[src/rtl/mem_port_arbiter_if.sv]
// Bundles the IF requester, DM requester and shared memory port signals.
//   slave  : arbiter side (samples requests and mem_rdata, drives acks,
//            read data, mux select, memory strobes and busy)
//   master : environment side (requesters plus the memory model)
interface mem_port_arbiter_if;
  logic        if_req;
  logic        if_ack;
  logic [31:0] if_rdata;
  logic        dm_req;
  logic        dm_we;
  logic        dm_ack;
  logic [31:0] dm_rdata;
  logic        mem_sel;
  logic        mem_en;
  logic        mem_we;
  logic [31:0] mem_rdata;
  logic        busy;

  modport slave (
    input  if_req, dm_req, dm_we, mem_rdata,
    output if_ack, if_rdata, dm_ack, dm_rdata, mem_sel, mem_en, mem_we, busy
  );

  modport master (
    output if_req, dm_req, dm_we, mem_rdata,
    input  if_ack, if_rdata, dm_ack, dm_rdata, mem_sel, mem_en, mem_we, busy
  );
endinterface

[src/rtl/mem_port_arbiter.sv]
// Shares one 32-bit memory port between instruction fetch (IF) and data
// memory (DM). DM has priority; after MAX_WAIT consecutive contended DM wins
// IF wins the next contention. Each access is a fixed-latency sequence and
// the select for the external address/data muxes is held for its duration.
//
// Ports:
//   clk  : rising-edge clock
//   rst  : synchronous active-high reset
//   bus  : mem_port_arbiter_if.slave
//          if_req/dm_req/dm_we in, if_ack/dm_ack + if_rdata/dm_rdata out,
//          mem_sel/mem_en/mem_we out, mem_rdata in, busy out
//
// state | meaning
// IDLE  | waiting for a request, arbitration happens here
// ISSUE | one-cycle memory strobe, latency counter loaded
// WAIT  | LAT cycles until mem_rdata is valid, data captured on the last one
// RESP  | one-cycle ack to the winner
module mem_port_arbiter #(
  parameter int unsigned LAT      = 1,
  parameter int unsigned MAX_WAIT = 4
) (
  input logic             clk,
  input logic             rst,
  mem_port_arbiter_if.slave bus
);

  localparam logic [3:0] LAT_W  = 4'(LAT);
  localparam logic [3:0] MAX_W  = 4'(MAX_WAIT);

  typedef enum logic [1:0] {IDLE, ISSUE, WAIT, RESP} state_t;

  state_t      state_q, state_d;
  logic        sel_q, sel_d;        // 0 = IF, 1 = DM
  logic        we_q, we_d;
  logic [3:0]  wait_q, wait_d;      // contended DM wins since IF last won
  logic [3:0]  lat_q, lat_d;
  logic [31:0] if_rdata_q, if_rdata_d;
  logic [31:0] dm_rdata_q, dm_rdata_d;

  always_ff @(posedge clk) begin
    if (rst) begin
      state_q    <= IDLE;
      sel_q      <= 1'b0;
      we_q       <= 1'b0;
      wait_q     <= 4'd0;
      lat_q      <= 4'd0;
      if_rdata_q <= 32'd0;
      dm_rdata_q <= 32'd0;
    end else begin
      state_q    <= state_d;
      sel_q      <= sel_d;
      we_q       <= we_d;
      wait_q     <= wait_d;
      lat_q      <= lat_d;
      if_rdata_q <= if_rdata_d;
      dm_rdata_q <= dm_rdata_d;
    end
  end

  always_comb begin
    state_d    = state_q;
    sel_d      = sel_q;
    we_d       = we_q;
    wait_d     = wait_q;
    lat_d      = lat_q;
    if_rdata_d = if_rdata_q;
    dm_rdata_d = dm_rdata_q;

    case (state_q)
      IDLE: begin
        // IF only beats DM when it has been passed over MAX_WAIT times
        if (bus.dm_req && !(bus.if_req && (wait_q == MAX_W))) begin
          sel_d   = 1'b1;
          we_d    = bus.dm_we;
          state_d = ISSUE;
          if (bus.if_req && (wait_q < MAX_W)) begin
            wait_d = wait_q + 4'd1;
          end
        end else if (bus.if_req) begin
          sel_d   = 1'b0;
          we_d    = 1'b0;
          wait_d  = 4'd0;
          state_d = ISSUE;
        end
      end
      ISSUE: begin
        lat_d   = LAT_W;
        state_d = WAIT;
      end
      WAIT: begin
        lat_d = lat_q - 4'd1;
        if (lat_q == 4'd1) begin
          // writes leave the read-data registers untouched
          if (!sel_q) begin
            if_rdata_d = bus.mem_rdata;
          end else if (!we_q) begin
            dm_rdata_d = bus.mem_rdata;
          end
          state_d = RESP;
        end
      end
      RESP: begin
        state_d = IDLE;
      end
      default: begin
        state_d = IDLE;
      end
    endcase
  end

  assign bus.mem_sel  = sel_q;
  assign bus.mem_en   = (state_q == ISSUE);
  assign bus.mem_we   = (state_q == ISSUE) && sel_q && we_q;
  assign bus.if_ack   = (state_q == RESP) && !sel_q;
  assign bus.dm_ack   = (state_q == RESP) && sel_q;
  assign bus.busy     = (state_q != IDLE);
  assign bus.if_rdata = if_rdata_q;
  assign bus.dm_rdata = dm_rdata_q;

endmodule

[src/flat_wrapper.sv]
// flat-port wrapper written by rule: the top's interface ports become plain ports
module mem_port_arbiter_flat 
#(
  parameter int unsigned LAT      = 1,
  parameter int unsigned MAX_WAIT = 4
)
  (clk, rst, bus_if_req, bus_dm_req, bus_dm_we, bus_mem_rdata, bus_if_ack, bus_if_rdata, bus_dm_ack, bus_dm_rdata, bus_mem_sel, bus_mem_en, bus_mem_we, bus_busy);
  mem_port_arbiter_if bus_i ();
  input logic clk;
  input logic rst;
  input wire logic [$bits(bus_i.if_req)-1:0] bus_if_req;
  input wire logic [$bits(bus_i.dm_req)-1:0] bus_dm_req;
  input wire logic [$bits(bus_i.dm_we)-1:0] bus_dm_we;
  input wire logic [$bits(bus_i.mem_rdata)-1:0] bus_mem_rdata;
  output wire logic [$bits(bus_i.if_ack)-1:0] bus_if_ack;
  output wire logic [$bits(bus_i.if_rdata)-1:0] bus_if_rdata;
  output wire logic [$bits(bus_i.dm_ack)-1:0] bus_dm_ack;
  output wire logic [$bits(bus_i.dm_rdata)-1:0] bus_dm_rdata;
  output wire logic [$bits(bus_i.mem_sel)-1:0] bus_mem_sel;
  output wire logic [$bits(bus_i.mem_en)-1:0] bus_mem_en;
  output wire logic [$bits(bus_i.mem_we)-1:0] bus_mem_we;
  output wire logic [$bits(bus_i.busy)-1:0] bus_busy;
  assign bus_i.if_req = bus_if_req;
  assign bus_i.dm_req = bus_dm_req;
  assign bus_i.dm_we = bus_dm_we;
  assign bus_i.mem_rdata = bus_mem_rdata;
  assign bus_if_ack = bus_i.if_ack;
  assign bus_if_rdata = bus_i.if_rdata;
  assign bus_dm_ack = bus_i.dm_ack;
  assign bus_dm_rdata = bus_i.dm_rdata;
  assign bus_mem_sel = bus_i.mem_sel;
  assign bus_mem_en = bus_i.mem_en;
  assign bus_mem_we = bus_i.mem_we;
  assign bus_busy = bus_i.busy;
  mem_port_arbiter #(.LAT(LAT), .MAX_WAIT(MAX_WAIT)) u_core (.clk(clk), .rst(rst), .bus(bus_i));
endmodule
[config.mk]
export PLATFORM = ihp-sg13g2
export DESIGN_NAME = mem_port_arbiter_flat
export DESIGN_NICKNAME = d
export VERILOG_FILES = /design/src/rtl/mem_port_arbiter_if.sv /design/src/rtl/mem_port_arbiter.sv /design/src/flat_wrapper.sv
export SDC_FILE = /design/constraint.sdc
export NUM_CORES = 1
export LEC_CHECK = 0
export BUFFER_PORTS_ARGS = -buffer_cell sg13g2_buf_2
export CAP_MARGIN = 20
export CORE_UTILIZATION = 53
export DETAILED_ROUTE_END_ITERATION = 10
export HOLD_SLACK_MARGIN = 0.08
export PLACE_DENSITY = 0.8
export SLEW_MARGIN = 30
export SYNTH_ARGS = -nofsm -noshare
export SYNTH_HDL_FRONTEND = slang
export SYNTH_SLANG_ARGS = --single-unit
[constraint.sdc]
create_clock -name clk -period 1.2 [get_ports clk]
set_input_delay 0.12 -clock clk [delete_from_list [all_inputs] [get_ports clk]]
set_output_delay 0.12 -clock clk [all_outputs]
set_load 0.02 [all_outputs]
* Yosys cells after proc, flatten, opt, wreduce, memory -nomap -nowiden
Cells that the tools add are included.
** Word-level totals
- Flip-flop bits (word level) :: 76
- Input port bits :: 37
- Word-level logic and storage cells :: 49
** Cells by class
- Add/sub/neg operators :: 2
- $lt $le $gt $ge :: 1
- Equality and inequality tests :: 8
- Muxes and demuxes :: 11
- Bitwise operators :: 2
- Reduce and logical (&&, ||, !) cells :: 18
** Operators by type and width (count)
- $mux 4 :: 3
- $pmux 2 s4 :: 1
- $pmux 4 s2 :: 1
- $logic_and 1x1->1 :: 7
- $mux 2 :: 3
- $reduce_and 3->1 :: 2
- $reduce_bool 2->1 :: 3
- $add 4x1->4 const B :: 1
- $eq 2x2->1 const B :: 2
- $eq 4x1->1 const B :: 1
- $eq 4x3->1 const B :: 1
- $lt 4x3->1 const B :: 1
- $reduce_and 2->1 :: 2
- $reduce_and 4->1 :: 1
- $sub 4x1->4 const B :: 1
- $mux 1 :: 3
- $ne 3x2->1 const B :: 1
- $eq 2x1->1 const B :: 1
- $logic_not 1->1 :: 2
- $logic_not 2->1 :: 1
- $ne 2x1->1 const B :: 1
- $ne 2x2->1 const B :: 1
- $not 1->1 :: 2

* Depth between registers and ports, before layout
Gate-level depths: netlist of run 1.
- Depth after elaboration :: 6
- Mapped depth :: 6

* Least setup slack after synthesis of run 1
No wires, ideal clock.
- Path kind :: register -> register
- Start point :: register u_core.sel_q, in the netlist u_core.bus.mem_sel
- End point :: register u_core.dm_rdata_q[11], in the netlist u_core.bus.dm_rdata[11]
- Setup time :: 128 ps
- Data arrival time :: 858 ps
- Data required time :: 1072 ps
- Slack :: 214 ps
- Cell stages (with the launch flop) :: 7
- Cells stage by stage :: dfrbpq_1 -> nor2b_1 -> and4_1 -> buf_8 -> buf_16 -> nand2_2 -> a21oi_2
** On the way
- Cells in the longest elaborated chain, start to end :: 1
** RTL lines
- start, declared :: RTL line mem_port_arbiter.sv:33 : logic sel_q, sel_d;
- start signal, assigned :: RTL line mem_port_arbiter.sv:51 : sel_q <= sel_d;
- $reduce_and 4->1 (no line)
- end signal, assigned :: RTL line mem_port_arbiter.sv:56 : dm_rdata_q <= dm_rdata_d;
- end, declared :: RTL line mem_port_arbiter.sv:38 : logic [31:0] dm_rdata_q, dm_rdata_d;
Every way passes these cells.
A chain may end at the register's enable or synchronous reset.

* Final worst setup path of run 1
- Start point :: register u_core.lat_q[0]
- End point :: register u_core.dm_rdata_q[24], in the netlist u_core.bus.dm_rdata[24]
** On the way
- Cells in the longest elaborated chain, start to end :: 2
** RTL lines
- start, declared :: RTL line mem_port_arbiter.sv:36 : logic [3:0] lat_q, lat_d;
- start signal, assigned :: RTL line mem_port_arbiter.sv:54 : lat_q <= lat_d;
- $eq 4x1->1 :: RTL line mem_port_arbiter.sv:92 : if (lat_q == 4'd1) begin
- $reduce_and 4->1 (no line)
Every way passes these cells.

==> results of run 1 <==
[state kept, by name, indices dropped and copies added (netlist names)]
name and flops:
u_core.state_q 2, u_core.lat_q 4, u_core.bus.dm_rdata 32, u_core.we_q 1, u_core.bus.mem_sel 1, u_core.bus.if_rdata 32, u_core.wait_q 4
[cell type report]
class | instances | area, um^2
clock buffers | 17 | 392
flip-flops and latches | 76 | 3720
inverters | 6 | 36.3
clock inverters | 4 | 21.8
repair buffers | 181 | 2000
fillers | 538 | 3060
multi-input cells | 262 | 2470
tie cells | 76 | 552
[repair_timing]
item                       4_1_cts  5_1_grt
hold endpoints to repair        68        1
pin swaps                        0        1
resized for setup                6       10
setup endpoints to repair        4       35
hold buffers                    35        1
cloned                           0        0
[metal layers]
| layer | track usage (%) | up-vias |
|---|---|---|
| Metal4 | 0.341 | 2 |
| Metal3 | 13.0 | 63 |
| Metal1 | - | 1715 |
| Metal2 | 23.8 | 1429 |
| Metal5 | 0 | - |
[power breakdown]
group | internal, mW | switching (mW) | total [mW]
sequential | 3.53 | 0.0353 | 3.56
combinational | 0.255 | 0.303 | 0.558
clock | 1.01 | 0.648 | 1.66
[cells in the mapped netlist (3+ instances only)]
cell and number:
and4_1 4, a21oi_1 46, inv_1 6, nor2_1 9, and3_1 3, buf_4 7
buf_16 3, dfrbpq_1 76, nor3_1 5, nand3_1 3, nand2_1 101, a21oi_2 30
nor2b_1 4, nand2_2 30, buf_8 5, buf_1 10, o21ai_1 10
[metrics by stage]
stage | hold WS [ns] | cell area (um^2) | setup TNS, ns
after global placement | 0.286 | 8140 | 0
after floorplan | 0.219 | 7220 | 0
after detailed placement | 0.291 | 8140 | 0
after global routing | 0.313 | 9200 | -0.00489
after CTS | 0.0816 | 9150 | 0
final | 0.297 | 9200 | 0
[cell families after synthesis]
family                    synth area share (%)
DFF                                       55.8
AOI/OAI and AO/OA                         14.5
and+or+nand+nor                           22.2
other                                    0.109
xor gates and xnor gates                 0.218
buffers and inverters                     7.18
[worst max-delay path, cell delays in order (launching register included)]
cell	delay [ns]
dfrbpq_1	0.20
nor2b_2	0.16
and4_2	0.23
buf_8	0.10
buf_2	0.16
nand2_2	0.08
a21oi_2	0.06
[final timing paths]
check	start	end	slack, ns	cells past startpoint
max	u_core.lat_q[0]	u_core.bus.dm_rdata[24]	0.07	6
min	u_core.bus.if_rdata[0]	u_core.bus.if_rdata[0]	0.30	2
min reg2reg	u_core.bus.if_rdata[0]	u_core.bus.if_rdata[0]	0.30	2
max reg2reg	u_core.lat_q[0]	u_core.bus.dm_rdata[24]	0.07	6
==> results.toml, run 1 <==
[run_status]
status = "finished, violations left"
failed_checks = "max-fanout violations"

[sta]
finalWorstSetupSlack_ns = 0.0687
drv_fanout = 1
slew_violations = 0
max_freq_ghz = 0.884
skew_ns = 0.00204
finalSetupViolCount = 0
worst_pin_slew_ns = 0.206
relSlewSlack_pct = 91.8
hold_viol = 0
post-route-period-util_pct = 94.3
fin_crit_ns = 1.13

[run]
max_cap_violations = 0

[detailed_routing]
dr.pass1.iters = 4
via_count = 3209
drt_iter0_drc = 213
drc = 0
wl_metal4_um = 374
via_per_inst = 5.16
detailroute.wirelength.metal3_um = 5650
highest_layer = "Metal5"
wire_per_inst_um = 22.6
drt_wl_total_um = 14000
ant_nets = 0
wirelength_metal2_um = 8010

[placed_design]
gp_congestion = 0.527
pre_cts_slack_ns = 0.0517
place_hpwl_um = 10700
numPortBuffers = 106
post-place-cells = 565

[power_and_ir_drop]
ir_worst_vdd_uv = 10500
p_leak_nw = 258
fin_total_pwr_mw = 5.78
power_density_nw_per_um2 = 628

[synth]
synth_top_area_share_pct = 55.8
avgSynthCellArea_um2 = 17.9
synth_top_cell_by_area = "dfrbpq_1"
synth_seq_cells = 76
seq_area_frac_synth_pct = 55.8
synth_ff_type = "dfrbpq_1"
synthesis.area_um2 = 6670
yosysWarnings = 1
synth_cell_types = 31
synthCells = 372
synthTopCellsByArea = "dfrbpq_1, nand2_1, a21oi_2"

[setup_path]
worstSetupPathType = "reg -> reg"
end_kind = "flop"
critPathLaunchType = "flop"
cp_data_arrival_time_ns = 1.33
crit_required_ns = 1.40
critPathMaxFanout = 8

[finish]
syn_to_final_growth_pct = 37.8
final_cells = 622
final_common_cell = "buf_2"
layout_common_cells = "buf_2, nand2_1, tiehi"
drive_gt1_share_pct = 33.9
final_nets = 657
utilization_pct = 75.0
diodes = 0

[worst_hold_path]
hp-class = "reg -> reg"

[clock_tree]
cts_max_path_buffers = 2
cts_tree = "done"
clkLatencyLatePin_ns = 0.32
numCtsBuffers = 17
cts_post_setup_buffers_inserted = 0
root_buffer = "buf_4"
h-tree-depth = 4
cts.sinks = 76
clk_pin_slew_ns = 0.03

[floorplanning]
die_y_um = 147
placement_rows = 29
tap_cells = 0
core_um2 = 12300
die_w_um = 147
io_pins = 107
initial_utilization_pct = 54.4
dieArea_um2 = 21700

[grt]
grt_usage_pct = 8.94
antenna_found_initial = 0
grt_pass1_vias = 3376
grt-ovfl-total = 0
grt_max_degree = 17
grt_pass1_wl_um = 21900
(Power assumes the default switching activity.)
==> inputs of run 2 (changes only) <==
--- a/config.mk
+++ b/config.mk
@@ -11,6 +11,7 @@
 export DETAILED_ROUTE_END_ITERATION = 10
 export HOLD_SLACK_MARGIN = 0.08
 export PLACE_DENSITY = 0.8
+export REMOVE_ABC_BUFFERS = 1
 export SLEW_MARGIN = 30
 export SYNTH_ARGS = -nofsm -noshare
 export SYNTH_HDL_FRONTEND = slang
==> results.toml, run 2 (synthesis gave the netlist of run 1 again) <==
[setup_path]
ff2ff_path_depth = 6
timing.rr.end = "u_core.bus.dm_rdata[18]"
crit_required_ns = 1.40
critPathLaunchType = "flop"
cp_data_arrival_time_ns = 1.35
worstSetupPathType = "reg -> reg"
reg2reg_slack_ns = 0.05
reg2reg_from = "u_core.state_q[1]"
critPathMaxFanout = 8
end_kind = "flop"

[placed_design]
placed_area_um2 = 8100
numPortBuffers = 106
post-place-cells = 571
place_hpwl_um = 10700
pre_cts_slack_ns = 0.0448
gp_congestion = 0.502

[sta]
skew_ns = 0.00473
fin_setup_tns_ns = 0
hold_viol = 0
drv_fanout = 1
post-route-period-util_pct = 95.7
slew_violations = 0
hold_ws_ns = 0.105
fin_crit_ns = 1.15
finalSetupViolCount = 0
max_freq_ghz = 0.871
worst_pin_slew_ns = 0.190
finalWorstSetupSlack_ns = 0.0516
relSlewSlack_pct = 92.4

[power_and_ir_drop]
ir_worst_vdd_uv = 7900
power_density_nw_per_um2 = 630
p_leak_nw = 254
fin_total_pwr_mw = 5.77

[floorplanning]
placement_rows = 29
initial_utilization_pct = 54.4
tap_cells = 0
die_w_um = 147
core_um2 = 12300
io_pins = 107
die_y_um = 147
dieArea_um2 = 21700

[grt]
grt_pass1_wl_um = 22000
grt_max_degree = 17
antenna_found_initial = 0
grt_usage_pct = 9.10
grt_pass1_vias = 3339
grt-ovfl-total = 0

[detailed_routing]
via_per_inst = 5.26
wl_metal4_um = 583
wirelength_metal2_um = 8310
ant_nets = 0
drt_wl_total_um = 14200
detailroute.wirelength.metal3_um = 5270
highest_layer = "Metal4"
drc = 0
via_count = 3309
drt_iter0_drc = 291
dr.pass1.iters = 4
wire_per_inst_um = 22.5

[clock_tree]
numCtsBuffers = 17
root_buffer = "buf_4"
clkLatencyLatePin_ns = 0.33
h-tree-depth = 4
cts_max_path_buffers = 2
clk_pin_slew_ns = 0.03
cts.sinks = 76
cts_tree = "done"

[worst_hold_path]
whs_endpoint = "u_core.we_q"
hp-class = "in -> reg"
min-delay-start = "bus_dm_we"
holdPathStages = 4

[finish]
layout_common_cells = "buf_2, nand2_1, tiehi"
final_common_cell = "buf_2"
final_area_um2 = 9160
diodes = 0
nFillCells = 553
utilization_pct = 74.7
syn_to_final_growth_pct = 37.2
final_cells = 629
final_nets = 664
drive_gt1_share_pct = 34.0

[run_status]
failed_checks = "max-fanout violations"
status = "finished, violations left"

[run]
max_cap_violations = 0
run 2: changes by cell type in the layout (fill, tap and decap cells not counted), moves of 2 or more:
cell / delta
buf_1: +3
buf_2: +9
inv_2: -2
buf_4: +4
buf_8: -8
inv_1: +2
run 2: cell type report:
class | instances | area, um^2 | area share (%)
clock buffer | 17 | 392 | 4.28
timing repair buffer | 188 | 1960 | 21.4
clock inverter | 4 | 21.8 | 0.238
tie | 76 | 552 | 6.02
inverter | 6 | 32.7 | 0.357
multi-input combinational | 262 | 2480 | 27.1
sequential | 76 | 3720 | 40.7
run 2: worst max-delay path, cell delays in order (launching register included):
cell      delay, ns
dfrbpq_1       0.22
nor2b_2        0.18
and4_1         0.20
buf_4          0.14
buf_4          0.14
nand2_2        0.07
a21oi_2        0.06
run 2: layer usage:
layer,global-route usage (%),vias to the layer above
Metal1,-,1722
Metal2,26.0,1505
Metal3,11.8,82
Metal4,0.298,0
Metal5,0,-
run 2: worst max-delay path by stage:
| stage | start | end | slack [ns] | cells after the start |
|---|---|---|---|---|
| 4_1_cts | u_core.lat_q[2] | u_core.bus.dm_rdata[18] | 0.01 | 6 |
| 3_5_place_dp | u_core.bus.mem_sel | u_core.bus.dm_rdata[18] | 0.04 | 6 |
| 2_1_floorplan | u_core.state_q[1] | u_core.bus.dm_rdata[10] | -0.41 | 4 |
| 6_report | u_core.state_q[1] | u_core.bus.dm_rdata[18] | 0.05 | 6 |
| 3_3_place_gp | u_core.bus.mem_sel | u_core.bus.dm_rdata[27] | 0.11 | 6 |
| 5_1_grt | u_core.state_q[1] | u_core.bus.dm_rdata[18] | -0.003 | 6 |
run 2: what timing repair did:
action	in CTS	in global routing
resized for setup	2	12
setup endpoints to repair	2	29
hold endpoints to repair	68	0
hold buffers	35	0
pin swaps	0	1
setup buffers	0	2
run 2: power by group:
group	switching, mW	internal [mW]	total [mW]
logic	0.296	0.240	0.536
clock network	0.648	1.01	1.66
registers	0.0436	3.53	3.57
==> inputs of run 3 (changes only) <==
--- a/config.mk
+++ b/config.mk
@@ -7,10 +7,11 @@
 export LEC_CHECK = 0
 export BUFFER_PORTS_ARGS = -buffer_cell sg13g2_buf_2
 export CAP_MARGIN = 20
-export CORE_UTILIZATION = 53
+export CORE_UTILIZATION = 46
 export DETAILED_ROUTE_END_ITERATION = 10
+export GPL_TIMING_DRIVEN = 0
 export HOLD_SLACK_MARGIN = 0.08
-export PLACE_DENSITY = 0.8
+export PLACE_DENSITY = 0.71
 export REMOVE_ABC_BUFFERS = 1
 export SLEW_MARGIN = 30
 export SYNTH_ARGS = -nofsm -noshare
==> results.toml, run 3 (synthesis gave the netlist of run 1 again) <==
[detailed_routing]
drt_wl_total_um = 15100
ant_nets = 0
drt_iter0_drc = 208
dr.pass1.iters = 4
via_count = 3281
wire_per_inst_um = 23.6
drc = 0
via_per_inst = 5.12

[run_status]
failed_checks = "max-fanout violations, negative setup slack"
status = "finished, violations left"

[placed_design]
numPortBuffers = 106
gp_congestion = 0.535
place_hpwl_um = 11000
post-place-cells = 563
pre_cts_slack_ns = -0.652

[finish]
final_common_cell = "buf_2"
final_nets = 676
diodes = 0
utilization_pct = 67.1
layout_common_cells = "buf_2, nand2_1, tiehi"
drive_gt1_share_pct = 33.5
final_cells = 641
syn_to_final_growth_pct = 41.4

[sta]
relSlewSlack_pct = 91.1
max_freq_ghz = 0.814
post-route-period-util_pct = 102
fin_setup_tns_ns = -0.213
worst_pin_slew_ns = 0.223
rsz0062_at_grt = "true"
hold_viol = 0
drv_fanout = 1
hold_ws_ns = 0.297
slew_violations = 0
skew_ns = 0.00306
finalWorstSetupSlack_ns = -0.0283
fin_crit_ns = 1.23
finalSetupViolCount = 16

[clock_tree]
clkLatencyLatePin_ns = 0.33
root_buffer = "buf_4"
cts_max_path_buffers = 2
cts_tree = "done"
h-tree-depth = 4
numCtsBuffers = 17
clk_pin_slew_ns = 0.03
cts.sinks = 76

[setup_path]
critPathMaxFanout = 8
crit_buf_inv = 5
critPathTopFamily = "buffers and inverters"
cp_slowest_cell = "dfrbpq_2"
cp_data_arrival_time_ns = 1.43
cpPeakStageDelay_ns = 0.22
critPathLaunchType = "flop"
crit_required_ns = 1.41
worstSetupPathType = "reg -> reg"
crit_path_cell_trace = "buf_8 > nor2b_2 > buf_1 > nand3_1 > buf_4 > buf_4 > buf_8 > nand2_1 > a21oi_2"
end_kind = "flop"

[grt]
grt_pass1_vias = 3314
grt_pass1_wl_um = 22800
grt-ovfl-total = 0
antenna_found_initial = 0
grt_usage_pct = 8.46
grt_max_degree = 17

[worst_hold_path]
hp-class = "reg -> reg"

[power_and_ir_drop]
power_density_nw_per_um2 = 617
p_leak_nw = 356
ir_worst_vdd_uv = 8120

[floorplanning]
die_y_um = 155
placement_rows = 31
core_um2 = 14100
initial_utilization_pct = 47.5
io_pins = 107
dieArea_um2 = 24200
tap_cells = 0
die_w_um = 155

[run]
max_cap_violations = 0
==> run 3: worst paths after layout <==
kind | startpoint | to | slack, ns | cells past startpoint
worst max-delay path | u_core.state_q[1] | u_core.bus.if_rdata[24] | -0.03 | 9
worst min register to register | u_core.bus.if_rdata[8] | u_core.bus.if_rdata[8] | 0.30 | 2
worst min-delay path | u_core.bus.if_rdata[8] | u_core.bus.if_rdata[8] | 0.30 | 2
worst max register to register | u_core.state_q[1] | u_core.bus.if_rdata[24] | -0.03 | 9
==> run 3: cell type report <==
cell class,instances,area [um^2]
multi-input cells,262,2470
clock buffers,17,392
inverters,6,32.7
fillers,691,4620
repair buffers,200,2240
tie cells,76,552
clock inverters,4,21.8
flip-flops and latches,76,3730
==> run 3: worst reg2reg max path, stage delays in order, from the launching register on <==
cell and delay, ns:
dfrbpq_2 0.22, buf_8 0.10, nor2b_2 0.13, buf_1 0.12, nand3_1 0.12, buf_4 0.11, buf_4 0.11, buf_8 0.09
nand2_1 0.05, a21oi_2 0.06
==> run 3: metrics by stage <==
step	area, um^2	total power, mW
6_report	9440	5.82
5_1_grt	9440	6.02
3_3_place_gp	7730	3.99
2_1_floorplan	6770	3.82
3_5_place_dp	8000	4.03
4_1_cts	9190	5.80
==> run 3: power by group <==
| part | internal, mW | switching [mW] |
|---|---|---|
| logic | 0.279 | 0.307 |
| clock network | 1.01 | 0.650 |
| registers | 3.53 | 0.0448 |
==> run 3: per-layer routing <==
metal	routed length (um)	GRT usage [%]	up-vias	part of all wire (%)
Metal1	-	-	1752	-
Metal2	8950	23.4	1459	59
Metal3	5810	11.8	70	38
Metal4	389	0.0189	0	2.6
Metal5	0	0	-	0
==> run 3: what timing repair did <==
action                                  CTS  global route
pin swaps                                 3             4
resized for setup                        44            13
hold buffers                             35             1
setup buffers                             7            17
hold endpoints to repair                 68             1
endpoints found under the setup margin   67            46
